[src/rtl/cpu_pkg.sv]
// Shared definitions for the 19-bit CPU: sequencer states, opcode map and
// default widths.
package cpu_pkg;

  localparam int DEF_PC_W   = 19;
  localparam int DEF_DATA_W = 19;

  typedef enum logic [2:0] {
    ST_FETCH,
    ST_DECODE,
    ST_EXEC,
    ST_MEM,
    ST_WB,
    ST_TRAP
  } seq_state_t;

  localparam logic [4:0] OP_NOP  = 5'h00;
  localparam logic [4:0] OP_ADD  = 5'h01;
  localparam logic [4:0] OP_SUB  = 5'h02;
  localparam logic [4:0] OP_AND  = 5'h03;
  localparam logic [4:0] OP_OR   = 5'h04;
  localparam logic [4:0] OP_XOR  = 5'h05;
  localparam logic [4:0] OP_SHL  = 5'h06;
  localparam logic [4:0] OP_SHR  = 5'h07;
  localparam logic [4:0] OP_LD   = 5'h08;
  localparam logic [4:0] OP_ST   = 5'h09;
  localparam logic [4:0] OP_BEQ  = 5'h0A;
  localparam logic [4:0] OP_BNE  = 5'h0B;
  localparam logic [4:0] OP_JMP  = 5'h0C;
  localparam logic [4:0] OP_CALL = 5'h0D;
  localparam logic [4:0] OP_RET  = 5'h0E;

endpackage

[src/rtl/cpu_sequencer_if.sv]
// Sequencer bus: decoder strobes, branch info, memory handshakes and the
// timed enables the sequencer hands back. master = sequencer side.
interface cpu_sequencer_if import cpu_pkg::*; #(
  parameter int PC_W = DEF_PC_W
);
  logic            regwr, memrd, memwr, branch, jump, call, ret;
  logic            br_taken;
  logic [PC_W-1:0] target;
  logic            imem_ready, dmem_ready;
  logic [PC_W-1:0] pc;
  logic            imem_req, ir_ld, dmem_req, dmem_we, rf_we, trap;

  modport master (
    input  regwr, memrd, memwr, branch, jump, call, ret,
    input  br_taken, target, imem_ready, dmem_ready,
    output pc, imem_req, ir_ld, dmem_req, dmem_we, rf_we, trap
  );

  modport slave (
    output regwr, memrd, memwr, branch, jump, call, ret,
    output br_taken, target, imem_ready, dmem_ready,
    input  pc, imem_req, ir_ld, dmem_req, dmem_we, rf_we, trap
  );
endinterface

[src/rtl/cpu_sequencer_call_stack.sv]
// Return-address LIFO. With CALL_STACK_CHECK_EN an occupancy count drives
// full/empty; otherwise the pointer simply wraps and the flags read 0.
module call_stack import cpu_pkg::*; #(
  parameter int PC_W        = DEF_PC_W,
  parameter int STACK_DEPTH = 8
) (
  input  logic            clk,
  input  logic            rst,
  input  logic            push,
  input  logic            pop,
  input  logic [PC_W-1:0] din,
  output logic [PC_W-1:0] dout,
  output logic            full,
  output logic            empty
);
  localparam int PTR_W = $clog2(STACK_DEPTH);

  logic [PC_W-1:0]  mem [STACK_DEPTH];
  logic [PTR_W-1:0] sp;
  logic [PTR_W-1:0] sp_dec;

  // sp points at the next free slot, so the top of stack sits one below it.
  assign sp_dec = sp - PTR_W'(1);
  assign dout   = mem[sp_dec];

  always_ff @(posedge clk) begin
    if (push) mem[sp] <= din;
  end

  always_ff @(posedge clk) begin
    if (rst)       sp <= '0;
    else if (push) sp <= sp + PTR_W'(1);
    else if (pop)  sp <= sp_dec;
  end

`ifdef CALL_STACK_CHECK_EN
  localparam int CNT_W = $clog2(STACK_DEPTH + 1);
  logic [CNT_W-1:0] cnt;

  always_ff @(posedge clk) begin
    if (rst)       cnt <= '0;
    else if (push) cnt <= cnt + CNT_W'(1);
    else if (pop)  cnt <= cnt - CNT_W'(1);
  end

  assign full  = (cnt == CNT_W'(STACK_DEPTH));
  assign empty = (cnt == '0);
`else
  assign full  = 1'b0;
  assign empty = 1'b0;
`endif

endmodule

[src/rtl/cpu_sequencer.sv]
// Multi-cycle FETCH/DECODE/EXEC/MEM/WB sequencer with PC and call stack.
// Optional stack over/underflow trapping: define CALL_STACK_CHECK_EN.
module cpu_sequencer import cpu_pkg::*; #(
  parameter int              PC_W        = DEF_PC_W,
  parameter int              STACK_DEPTH = 8,
  parameter logic [PC_W-1:0] RESET_PC    = '0
) (
  input logic             clk,
  input logic             rst,
  cpu_sequencer_if.master bus
);
  seq_state_t      state, state_n;
  logic [PC_W-1:0] pc, pc_n;
  logic            push, pop;
  logic [PC_W-1:0] stk_top;
  logic            stk_full, stk_empty;

  function automatic logic [PC_W-1:0] pc_inc(input logic [PC_W-1:0] a);
    return a + PC_W'(1);
  endfunction

  call_stack #(
    .PC_W        (PC_W),
    .STACK_DEPTH (STACK_DEPTH)
  ) u_stack (
    .clk   (clk),
    .rst   (rst),
    .push  (push),
    .pop   (pop),
    .din   (pc_inc(pc)),
    .dout  (stk_top),
    .full  (stk_full),
    .empty (stk_empty)
  );

  always_comb begin
    state_n = state;
    pc_n    = pc;
    push    = 1'b0;
    pop     = 1'b0;
    unique case (state)
      ST_FETCH:  if (bus.imem_ready) state_n = ST_DECODE;
      ST_DECODE: state_n = ST_EXEC;
      ST_EXEC: begin
        if (bus.ret) begin
          if (stk_empty) state_n = ST_TRAP;
          else begin
            pop     = 1'b1;
            pc_n    = stk_top;
            state_n = ST_FETCH;
          end
        end else if (bus.call) begin
          if (stk_full) state_n = ST_TRAP;
          else begin
            push    = 1'b1;
            pc_n    = bus.target;
            state_n = ST_FETCH;
          end
        end else if (bus.jump) begin
          pc_n    = bus.target;
          state_n = ST_FETCH;
        end else if (bus.branch) begin
          pc_n    = bus.br_taken ? bus.target : pc_inc(pc);
          state_n = ST_FETCH;
        end else if (bus.memrd || bus.memwr) begin
          state_n = ST_MEM;
        end else if (bus.regwr) begin
          state_n = ST_WB;
        end else begin
          pc_n    = pc_inc(pc);
          state_n = ST_FETCH;
        end
      end
      ST_MEM: begin
        // In MEM a clear dmem_we means the access is a load.
        if (bus.dmem_ready) begin
          if (!bus.dmem_we) state_n = ST_WB;
          else begin
            pc_n    = pc_inc(pc);
            state_n = ST_FETCH;
          end
        end
      end
      ST_WB: begin
        pc_n    = pc_inc(pc);
        state_n = ST_FETCH;
      end
      ST_TRAP: state_n = ST_TRAP;
      default: state_n = ST_FETCH;
    endcase
  end

  always_ff @(posedge clk) begin
    if (rst) begin
      state        <= ST_FETCH;
      pc           <= RESET_PC;
      bus.imem_req <= 1'b1;
      bus.dmem_req <= 1'b0;
      bus.dmem_we  <= 1'b0;
      bus.rf_we    <= 1'b0;
`ifdef CALL_STACK_CHECK_EN
      bus.trap     <= 1'b0;
`endif
    end else begin
      state        <= state_n;
      pc           <= pc_n;
      bus.imem_req <= (state_n == ST_FETCH);
      bus.dmem_req <= (state_n == ST_MEM);
      bus.rf_we    <= (state_n == ST_WB);
      // Write qualifier is captured from the decoder in EXEC; memrd wins.
      bus.dmem_we  <= (state_n == ST_MEM) &&
                      ((state == ST_EXEC) ? (bus.memwr && !bus.memrd) : bus.dmem_we);
`ifdef CALL_STACK_CHECK_EN
      if (state_n == ST_TRAP) bus.trap <= 1'b1;
`endif
    end
  end

`ifndef CALL_STACK_CHECK_EN
  assign bus.trap = 1'b0;
`endif

  assign bus.pc    = pc;
  assign bus.ir_ld = (state == ST_FETCH) && bus.imem_ready;

endmodule

[src/flat_wrapper.sv]
// flat-port wrapper written by rule: the top's interface ports become plain ports
module cpu_sequencer_flat import cpu_pkg::*;
#(
  parameter int              PC_W        = DEF_PC_W,
  parameter int              STACK_DEPTH = 8,
  parameter logic [PC_W-1:0] RESET_PC    = '0
)
  (clk, rst, bus_regwr, bus_memrd, bus_memwr, bus_branch, bus_jump, bus_call, bus_ret, bus_br_taken, bus_target, bus_imem_ready, bus_dmem_ready, bus_pc, bus_imem_req, bus_ir_ld, bus_dmem_req, bus_dmem_we, bus_rf_we, bus_trap);
  cpu_sequencer_if #(.PC_W(PC_W)) bus_i ();
  input logic clk;
  input logic rst;
  input wire logic [$bits(bus_i.regwr)-1:0] bus_regwr;
  input wire logic [$bits(bus_i.memrd)-1:0] bus_memrd;
  input wire logic [$bits(bus_i.memwr)-1:0] bus_memwr;
  input wire logic [$bits(bus_i.branch)-1:0] bus_branch;
  input wire logic [$bits(bus_i.jump)-1:0] bus_jump;
  input wire logic [$bits(bus_i.call)-1:0] bus_call;
  input wire logic [$bits(bus_i.ret)-1:0] bus_ret;
  input wire logic [$bits(bus_i.br_taken)-1:0] bus_br_taken;
  input wire logic [$bits(bus_i.target)-1:0] bus_target;
  input wire logic [$bits(bus_i.imem_ready)-1:0] bus_imem_ready;
  input wire logic [$bits(bus_i.dmem_ready)-1:0] bus_dmem_ready;
  output wire logic [$bits(bus_i.pc)-1:0] bus_pc;
  output wire logic [$bits(bus_i.imem_req)-1:0] bus_imem_req;
  output wire logic [$bits(bus_i.ir_ld)-1:0] bus_ir_ld;
  output wire logic [$bits(bus_i.dmem_req)-1:0] bus_dmem_req;
  output wire logic [$bits(bus_i.dmem_we)-1:0] bus_dmem_we;
  output wire logic [$bits(bus_i.rf_we)-1:0] bus_rf_we;
  output wire logic [$bits(bus_i.trap)-1:0] bus_trap;
  assign bus_i.regwr = bus_regwr;
  assign bus_i.memrd = bus_memrd;
  assign bus_i.memwr = bus_memwr;
  assign bus_i.branch = bus_branch;
  assign bus_i.jump = bus_jump;
  assign bus_i.call = bus_call;
  assign bus_i.ret = bus_ret;
  assign bus_i.br_taken = bus_br_taken;
  assign bus_i.target = bus_target;
  assign bus_i.imem_ready = bus_imem_ready;
  assign bus_i.dmem_ready = bus_dmem_ready;
  assign bus_pc = bus_i.pc;
  assign bus_imem_req = bus_i.imem_req;
  assign bus_ir_ld = bus_i.ir_ld;
  assign bus_dmem_req = bus_i.dmem_req;
  assign bus_dmem_we = bus_i.dmem_we;
  assign bus_rf_we = bus_i.rf_we;
  assign bus_trap = bus_i.trap;
  cpu_sequencer #(.PC_W(PC_W), .STACK_DEPTH(STACK_DEPTH), .RESET_PC(RESET_PC)) u_core (.clk(clk), .rst(rst), .bus(bus_i));
endmodule
[config.mk]
export PLATFORM = asap7
export DESIGN_NAME = cpu_sequencer_flat
export DESIGN_NICKNAME = d
export VERILOG_FILES = /design/src/rtl/cpu_pkg.sv /design/src/rtl/cpu_sequencer_if.sv /design/src/rtl/cpu_sequencer_call_stack.sv /design/src/rtl/cpu_sequencer.sv /design/src/flat_wrapper.sv
export SDC_FILE = /design/constraint.sdc
export NUM_CORES = 1
export LEC_CHECK = 0
export ABC_AREA = 0
export BUFFER_PORTS_ARGS = -buffer_cell BUFx4_ASAP7_75t_R
export CAP_MARGIN = 20
export CORE_MARGIN = 1
export CORE_UTILIZATION = 25
export CORNER = TC
export CTS_CLUSTER_SIZE = 10
export DETAILED_ROUTE_END_ITERATION = 10
export SLEW_MARGIN = 20
export SYNTH_ARGS = -nofsm -noshare
export SYNTH_HDL_FRONTEND = slang
export SYNTH_HIERARCHICAL = 1
export SYNTH_MINIMUM_KEEP_SIZE = 0
export SYNTH_SLANG_ARGS = --single-unit
[constraint.sdc]
# times in ps, capacitances in fF
create_clock -name clk -period 360 [get_ports clk]
set_clock_uncertainty 20 [all_clocks]
set_input_delay 36 -clock clk [delete_from_list [all_inputs] [get_ports clk]]
set_output_delay 36 -clock clk [all_outputs]
set_load 5 [all_outputs]
Yosys cells after proc, flatten, opt, wreduce, memory -nomap -nowiden
Memories as Yosys holds them, arrays and structs flattened.
Cells that the tools add are included.
Storage, ports and cells
  register bits after elaboration: 29
  bits in writable memories: 152
  output and inout port bits: 25
  logic and storage cells: 62
  memories kept: 1
Memories
  u_core.u_stack.mem: depth 8, width 19, read ports 1, clocked after memory_dff 0, wr ports 1, line cpu_sequencer_call_stack.sv:18  | logic [PC_W-1:0] mem [STACK_DEPTH];
Cells by class
  add/subtract/negate cells: 3
  eq/ne operators: 11
  mux-type cells: 30
  reductions and logical operators: 10
Operators with widths (number)
  $mux 19: 9
  $pmux 19 s3: 1
  $mux 3: 11
  $add 19x1->19 const B: 1
  $pmux 3 s5: 1
  $ne 6x6->1 const B: 2
  $eq 3x2->1 const B: 3
  $eq 3x3->1 const B: 3
  $mux 1: 8
  $logic_not 3->1: 2
  $reduce_and 5->1: 1
  $add 3x1->3 const B: 1
  $eq 3x1->1 const B: 1
  $logic_and 1x1->1: 3
  $reduce_bool 3->1: 1
  $sub 3x1->3 const B: 1
  $ne 2x1->1 const B: 1
  $ne 2x2->1 const B: 1
  $reduce_bool 2->1: 1
  $logic_not 1->1: 1
  $logic_or 1x1->1: 1

Longest topological paths before layout
  depth in word-level cells: 9
  gate-level depth with buffers: 12
  mapped depth without buffers: 9

Cells and area by module
Netlist, hierarchy kept.
By module, submodules not included
  call_stack: instances 1, cells an instance 784, area each 104.087 sq um, seq. area each 45.198 sq um
  cpu_sequencer: instances 1, cells an instance 270, area each 30.691 sq um, seq. area each 7.582 sq um

Worst setup path after synthesis
No wires, ideal clock.
  path type: reg-to-reg
  start point: reg u_core.state[1]
  end point: mem u_core/u_stack/mem[5][16] (netlist name)
  setup time: 19.3 ps
  arrival: 351.8 ps
  required time: 320.7 ps
  path slack: -31.1 ps
  stages on the path, launching flop included: 13
  buffers on the path: 4
  period minus slack after synthesis: 391.1 ps
  cell sequence: DFFHQNx1 > BUFx2 > INVx1 > AND3x1 > AND2x2 > AND3x1 > BUFx4f > NAND2x1 > OR3x1 > BUFx6f > BUFx6f > NAND2x1 > OA21x2
Between the ends
  cells in the longest elaborated chain, start to end: 4
RTL lines
  start, declared: line cpu_sequencer.sv:12  | seq_state_t state, state_n;
  start signal, assigned: line cpu_sequencer.sv:105  | state <= state_n;
  $eq 3x2->1: line cpu_sequencer.sv:41  | unique case (state)
  $mux 1: line cpu_sequencer.sv:41
  net u_core.push: line cpu_sequencer.sv:14  | logic push, pop;
  $mux 1: line cpu_sequencer_call_stack.sv:27  | if (push) mem[sp] <= din;
  $mux 1 (not written as such): line cpu_sequencer_call_stack.sv:27
  end, declared: line cpu_sequencer_call_stack.sv:18
The timed path passes the listed nets, and every way through them passes these cells.

Final worst setup path
  start point: reg u_core.u_stack.sp[1]
  end point: reg u_core.pc[6], in the netlist u_core/bus.pc[6]
Between the ends
  cells in the longest elaborated chain, start to end: 4
RTL lines
  start, declared: line cpu_sequencer_call_stack.sv:19  | logic [PTR_W-1:0] sp;
  start signal, assigned: line cpu_sequencer_call_stack.sv:32  | else if (push) sp <= sp + PTR_W'(1);
  start signal, assigned: line cpu_sequencer_call_stack.sv:33  | else if (pop) sp <= sp_dec;
  $sub 3x1->3: line cpu_sequencer_call_stack.sv:23  | assign sp_dec = sp - PTR_W'(1);
  $mem_v2 8x19
  net u_core.stk_top[6]: line cpu_sequencer.sv:15  | logic [PC_W-1:0] stk_top;
  $mux 19: line cpu_sequencer.sv:45  | if (bus.ret) begin
  $pmux 19 s3: line cpu_sequencer.sv:41
  end signal, assigned: line cpu_sequencer.sv:106  | pc <= pc_n;
  end, declared: line cpu_sequencer.sv:13  | logic [PC_W-1:0] pc, pc_n;
The timed path passes the listed nets, and every way through them passes these cells.
A chain may end at the register's enable or synchronous reset.

==> impl_metrics.env <==
export IMPL_top_signal_layer_used="M5"
export IMPL_grt_max_degree=33
export IMPL_setup_violators_final=0
export IMPL_final_max_slew_violation_count=0
export IMPL_worstSetupPathType="register to register"
export IMPL_timing_hold_worst_endpoint="u_core/bus.pc[12]"
export IMPL_drive_gt1_frac=0.3249
export IMPL_worst_r2r_startpoint="u_core/u_stack/sp[1]"
export IMPL_worst_ep_arrival_time_ps=405
export IMPL_nNetsFinal=1163
export IMPL_clock_sink_count=181
export IMPL_io_pins=56
export IMPL_outcome="completed"
export IMPL_synth_warnings=34
export IMPL_die_area_um2=635.9
export IMPL_ctsRootBufferMaster="BUFx8_ASAP7_75t_R"
export IMPL_numCtsBuffers=17
export IMPL_synthDominantAreaCellType="DFFHQNx1_ASAP7_75t_R"
export IMPL_synthesized_area_fraction_occupied_by_ao_oa_aoi_and_oai_cells=0.2724
export IMPL_final_min_clock_period_ps=352.3
export IMPL_timing_final_crit_share=0.9785
export IMPL_cts_htree_levels=4
export IMPL_ys_seq_elements=181
export IMPL_asr_flop_ratio_synth=0
export IMPL_yosys_area_share_adder=0
export IMPL_fin_hold_ws_ps=4.956
export IMPL_hold_path_cell_count=5
export IMPL_post_synth_num_cell_types=35
export IMPL_yosys_most_used_dff="DFFHQNx1_ASAP7_75t_R"
export IMPL_die_h_um=25.22
export IMPL_place_detailed_instances=1265
export IMPL_worst_pin_slew_ps=126.1
export IMPL_setup_repair_after_global_routing_missed_its_margin="true"
export IMPL_cap_viol_max_count=0
export IMPL_max_clock_path_buffers=2
export IMPL_cts_reportedPaths_clkPinSlew_ps=14
export IMPL_antenna_violating_nets_post_route=0
export IMPL_synthDominantCellAreaShare=0.3916
export IMPL_die_width_um=25.22
export IMPL_timing_rr_end="u_core/bus.pc[6]"
export IMPL_syn_area_um2=134.8
export IMPL_post_dp_hpwl_um=2140
export IMPL_totalWireLength_um=3017
export IMPL_route_detailed_vias_per_inst=7.250
export IMPL_timing_slew_headroom=0.6060
export IMPL_number_of_violations_reported_at_the_end_of_detailed_routing_iteration_0=214
export IMPL_antenna_diode_count=0
export IMPL_synthesis_area_per_instance_um2=0.1279
export IMPL_synth_area_leaders="DFFHQNx1_ASAP7_75t_R, AO21x1_ASAP7_75t_R, NOR2x1_ASAP7_75t_R, NAND2x1_ASAP7_75t_R, OA211x2_ASAP7_75t_R"
export IMPL_report_final_hold_viol_count=0
export IMPL_cell_rows=85
export IMPL_grtUsageTotal=0.05717
export IMPL_gp_congestion=0.5591
export IMPL_timing_reg2reg_setup_slack_ps=8
export IMPL_drc=0
export IMPL_dr_wl_m4_um=202
export IMPL_m3RoutedLength_um=1430
export IMPL_layout_area_overhead_vs_synth_pct=14.18
export IMPL_min_delay_start="bus_target[12]"
export IMPL_worst_skew_pair_latency_ps=80
export IMPL_grt_pass1_wl_um=4631
export IMPL_synth_cells=1054
export IMPL_grt_ovfl_total=0
export IMPL_final_cell_count_no_fill=1315
export IMPL_cts_tree="done"
export IMPL_yosysSeqAreaShare=0.3916
export IMPL_cp_max_fo=13
export IMPL_sum_of_internal_switching_and_leakage_power_mw=1.557
export IMPL_crit_path_end_kind="register"
export IMPL_worst_endpoint_required_ps=413
export IMPL_numPortBuffers=54
export IMPL_synth_comb_area_leader="compound AO/OA/AOI/OAI gates"
export IMPL_power_leakage_nw=164.3
export IMPL_synthTopCellsByCount="DFFHQNx1_ASAP7_75t_R, AO21x1_ASAP7_75t_R, NOR2x1_ASAP7_75t_R"
export IMPL_via_count=9534
export IMPL_power_per_cell_area_nw_per_um2=10120
export IMPL_synthSimpleGateAreaFrac=0.2332
export IMPL_fmaxAchievable_mhz=2839
export IMPL_rr_worst_depth=10
export IMPL_first_global_vias=8657
export IMPL_synth_most_common_cell="DFFHQNx1_ASAP7_75t_R"
export IMPL_m2Wirelength_um=1312
export IMPL_xor_and_xnor_fraction_of_the_mapped_netlist_area=0.02153
export IMPL_hold_path_class="input port to register"
export IMPL_start_util=0.2535
export IMPL_power_ir_vdd_worst_mv=3.775
export IMPL_avgRoutedWirePerCell_um=2.294
export IMPL_drt_pass1_iterations=4
export IMPL_kind_of_start_point_of_the_critical_path="register"
export IMPL_core_footprint_um2=531.7
## how the worst max path moves through the flow
stage / from / endpoint / slack [ps] / cells past startpoint
after floorplan: u_core/bus.pc[0] / u_core/bus.pc[16] / -14 / 7
after global placement: u_core/u_stack/sp[1] / u_core/bus.pc[6] / 5 / 10
after detailed placement: u_core/u_stack/sp[1] / u_core/bus.pc[6] / 6 / 10
after CTS: u_core/u_stack/sp[1] / u_core/bus.pc[6] / 0.9 / 10
after global routing: u_core/u_stack/sp[1] / u_core/bus.pc[6] / -3 / 10
final: u_core/u_stack/sp[1] / u_core/bus.pc[6] / 8 / 10
## through the flow
stage          setup TNS (ps)    util  worst slack [ps]  instance area [um^2]
4_1_cts                     0  0.2886            0.9205                 153.5
6_report                    0  0.2895             7.741                 153.9
2_1_floorplan          -14.27       -            -14.08                 135.1
3_5_place_dp                0  0.2728             6.433                 145.0
5_1_grt                -7.412  0.2895            -2.779                 153.9
3_3_place_gp                0  0.2728             5.316                 145.0
## layout by cell type (no fill, tap or decap), types with 16 or more instances in the layout
cell type	n
BUFx6f_ASAP7_75t_R	27
AO21x1_ASAP7_75t_R	165
BUFx4_ASAP7_75t_R	54
XNOR2x2_ASAP7_75t_R	16
AOI21x1_ASAP7_75t_R	24
BUFx2_ASAP7_75t_R	16
AND2x2_ASAP7_75t_R	45
OR3x1_ASAP7_75t_R	31
OAI21x1_ASAP7_75t_R	26
OA21x2_ASAP7_75t_R	57
BUFx3_ASAP7_75t_R	44
BUFx16f_ASAP7_75t_R	16
NAND2x1_ASAP7_75t_R	71
NOR2x1_ASAP7_75t_R	125
OA211x2_ASAP7_75t_R	50
INVx1_ASAP7_75t_R	62
DFFHQNx1_ASAP7_75t_R	179
AND3x1_ASAP7_75t_R	37
## critical path: stages, from the launching register on
cell	delay [ps]
DFFHQNx2_ASAP7_75t_R	73
INVx3_ASAP7_75t_R	32
BUFx3_ASAP7_75t_R	37
AOI21x1_ASAP7_75t_R	14
AO221x1_ASAP7_75t_R	29
AO21x1_ASAP7_75t_R	20
AND2x2_ASAP7_75t_R	19
AO21x1_ASAP7_75t_R	21
OR2x2_ASAP7_75t_R	22
OA211x2_ASAP7_75t_R	34
OA21x2_ASAP7_75t_R	24
## state kept, by name (all words and copies together) (netlist names)
name and flops:
u_core/bus.dmem_req 1, u_core/bus.dmem_we 1, u_core/bus.imem_req 1, u_core/bus.pc 19, u_core/bus.rf_we 1, u_core/state 3, u_core/u_stack/mem 152, u_core/u_stack/sp 3
## kinds of logic (layout without fill, tap and decap cells)
kind of cell,after synthesis,in the layout
other,2,3
XOR/XNOR,18,18
flip-flops,181,181
buffers and inverters,147,237
AO/OA/AOI/OAI,352,352
AND/OR/NAND/NOR,354,354
## cell type report
cell class | count | area, um^2
Clock buffer | 25 | 6.823
Clock inverter | 7 | 0.6561
Fill cell | 2264 | 377.8
Inverter | 66 | 2.960
Multi-Input combinational cell | 724 | 71.24
Sequential cell | 181 | 52.81
Tap cell | 170 | 4.957
Tie cell | 3 | 0.1312
Timing Repair Buffer | 139 | 14.32
## what timing repair did
action,CTS,global route
resized for setup,1,1
hold endpoints to repair,15,1
setup buffers,0,4
endpoints found under the setup margin,1,10
pin swaps,0,1
hold buffers,13,1
## routing by layer
| layer | vias to the layer above | track usage |
|---|---|---|
| M6 | 0 | 0 |
| M7 | - | 0 |
| M1 | 3758 | - |
| M4 | 75 | 0.01343 |
| M3 | 445 | 0.1112 |
| M2 | 5256 | 0.1399 |
| M5 | 0 | 0.01342 |
## power breakdown
group / internal [mW] / leakage (nW) / switching, mW
Clock: 0.408 / 11.4 / 0.257
Sequential: 0.656 / 39.0 / 0.0250
Combinational: 0.109 / 114 / 0.101
Total: 1.17 / 164 / 0.383
Power figures use the tool's default switching activity.
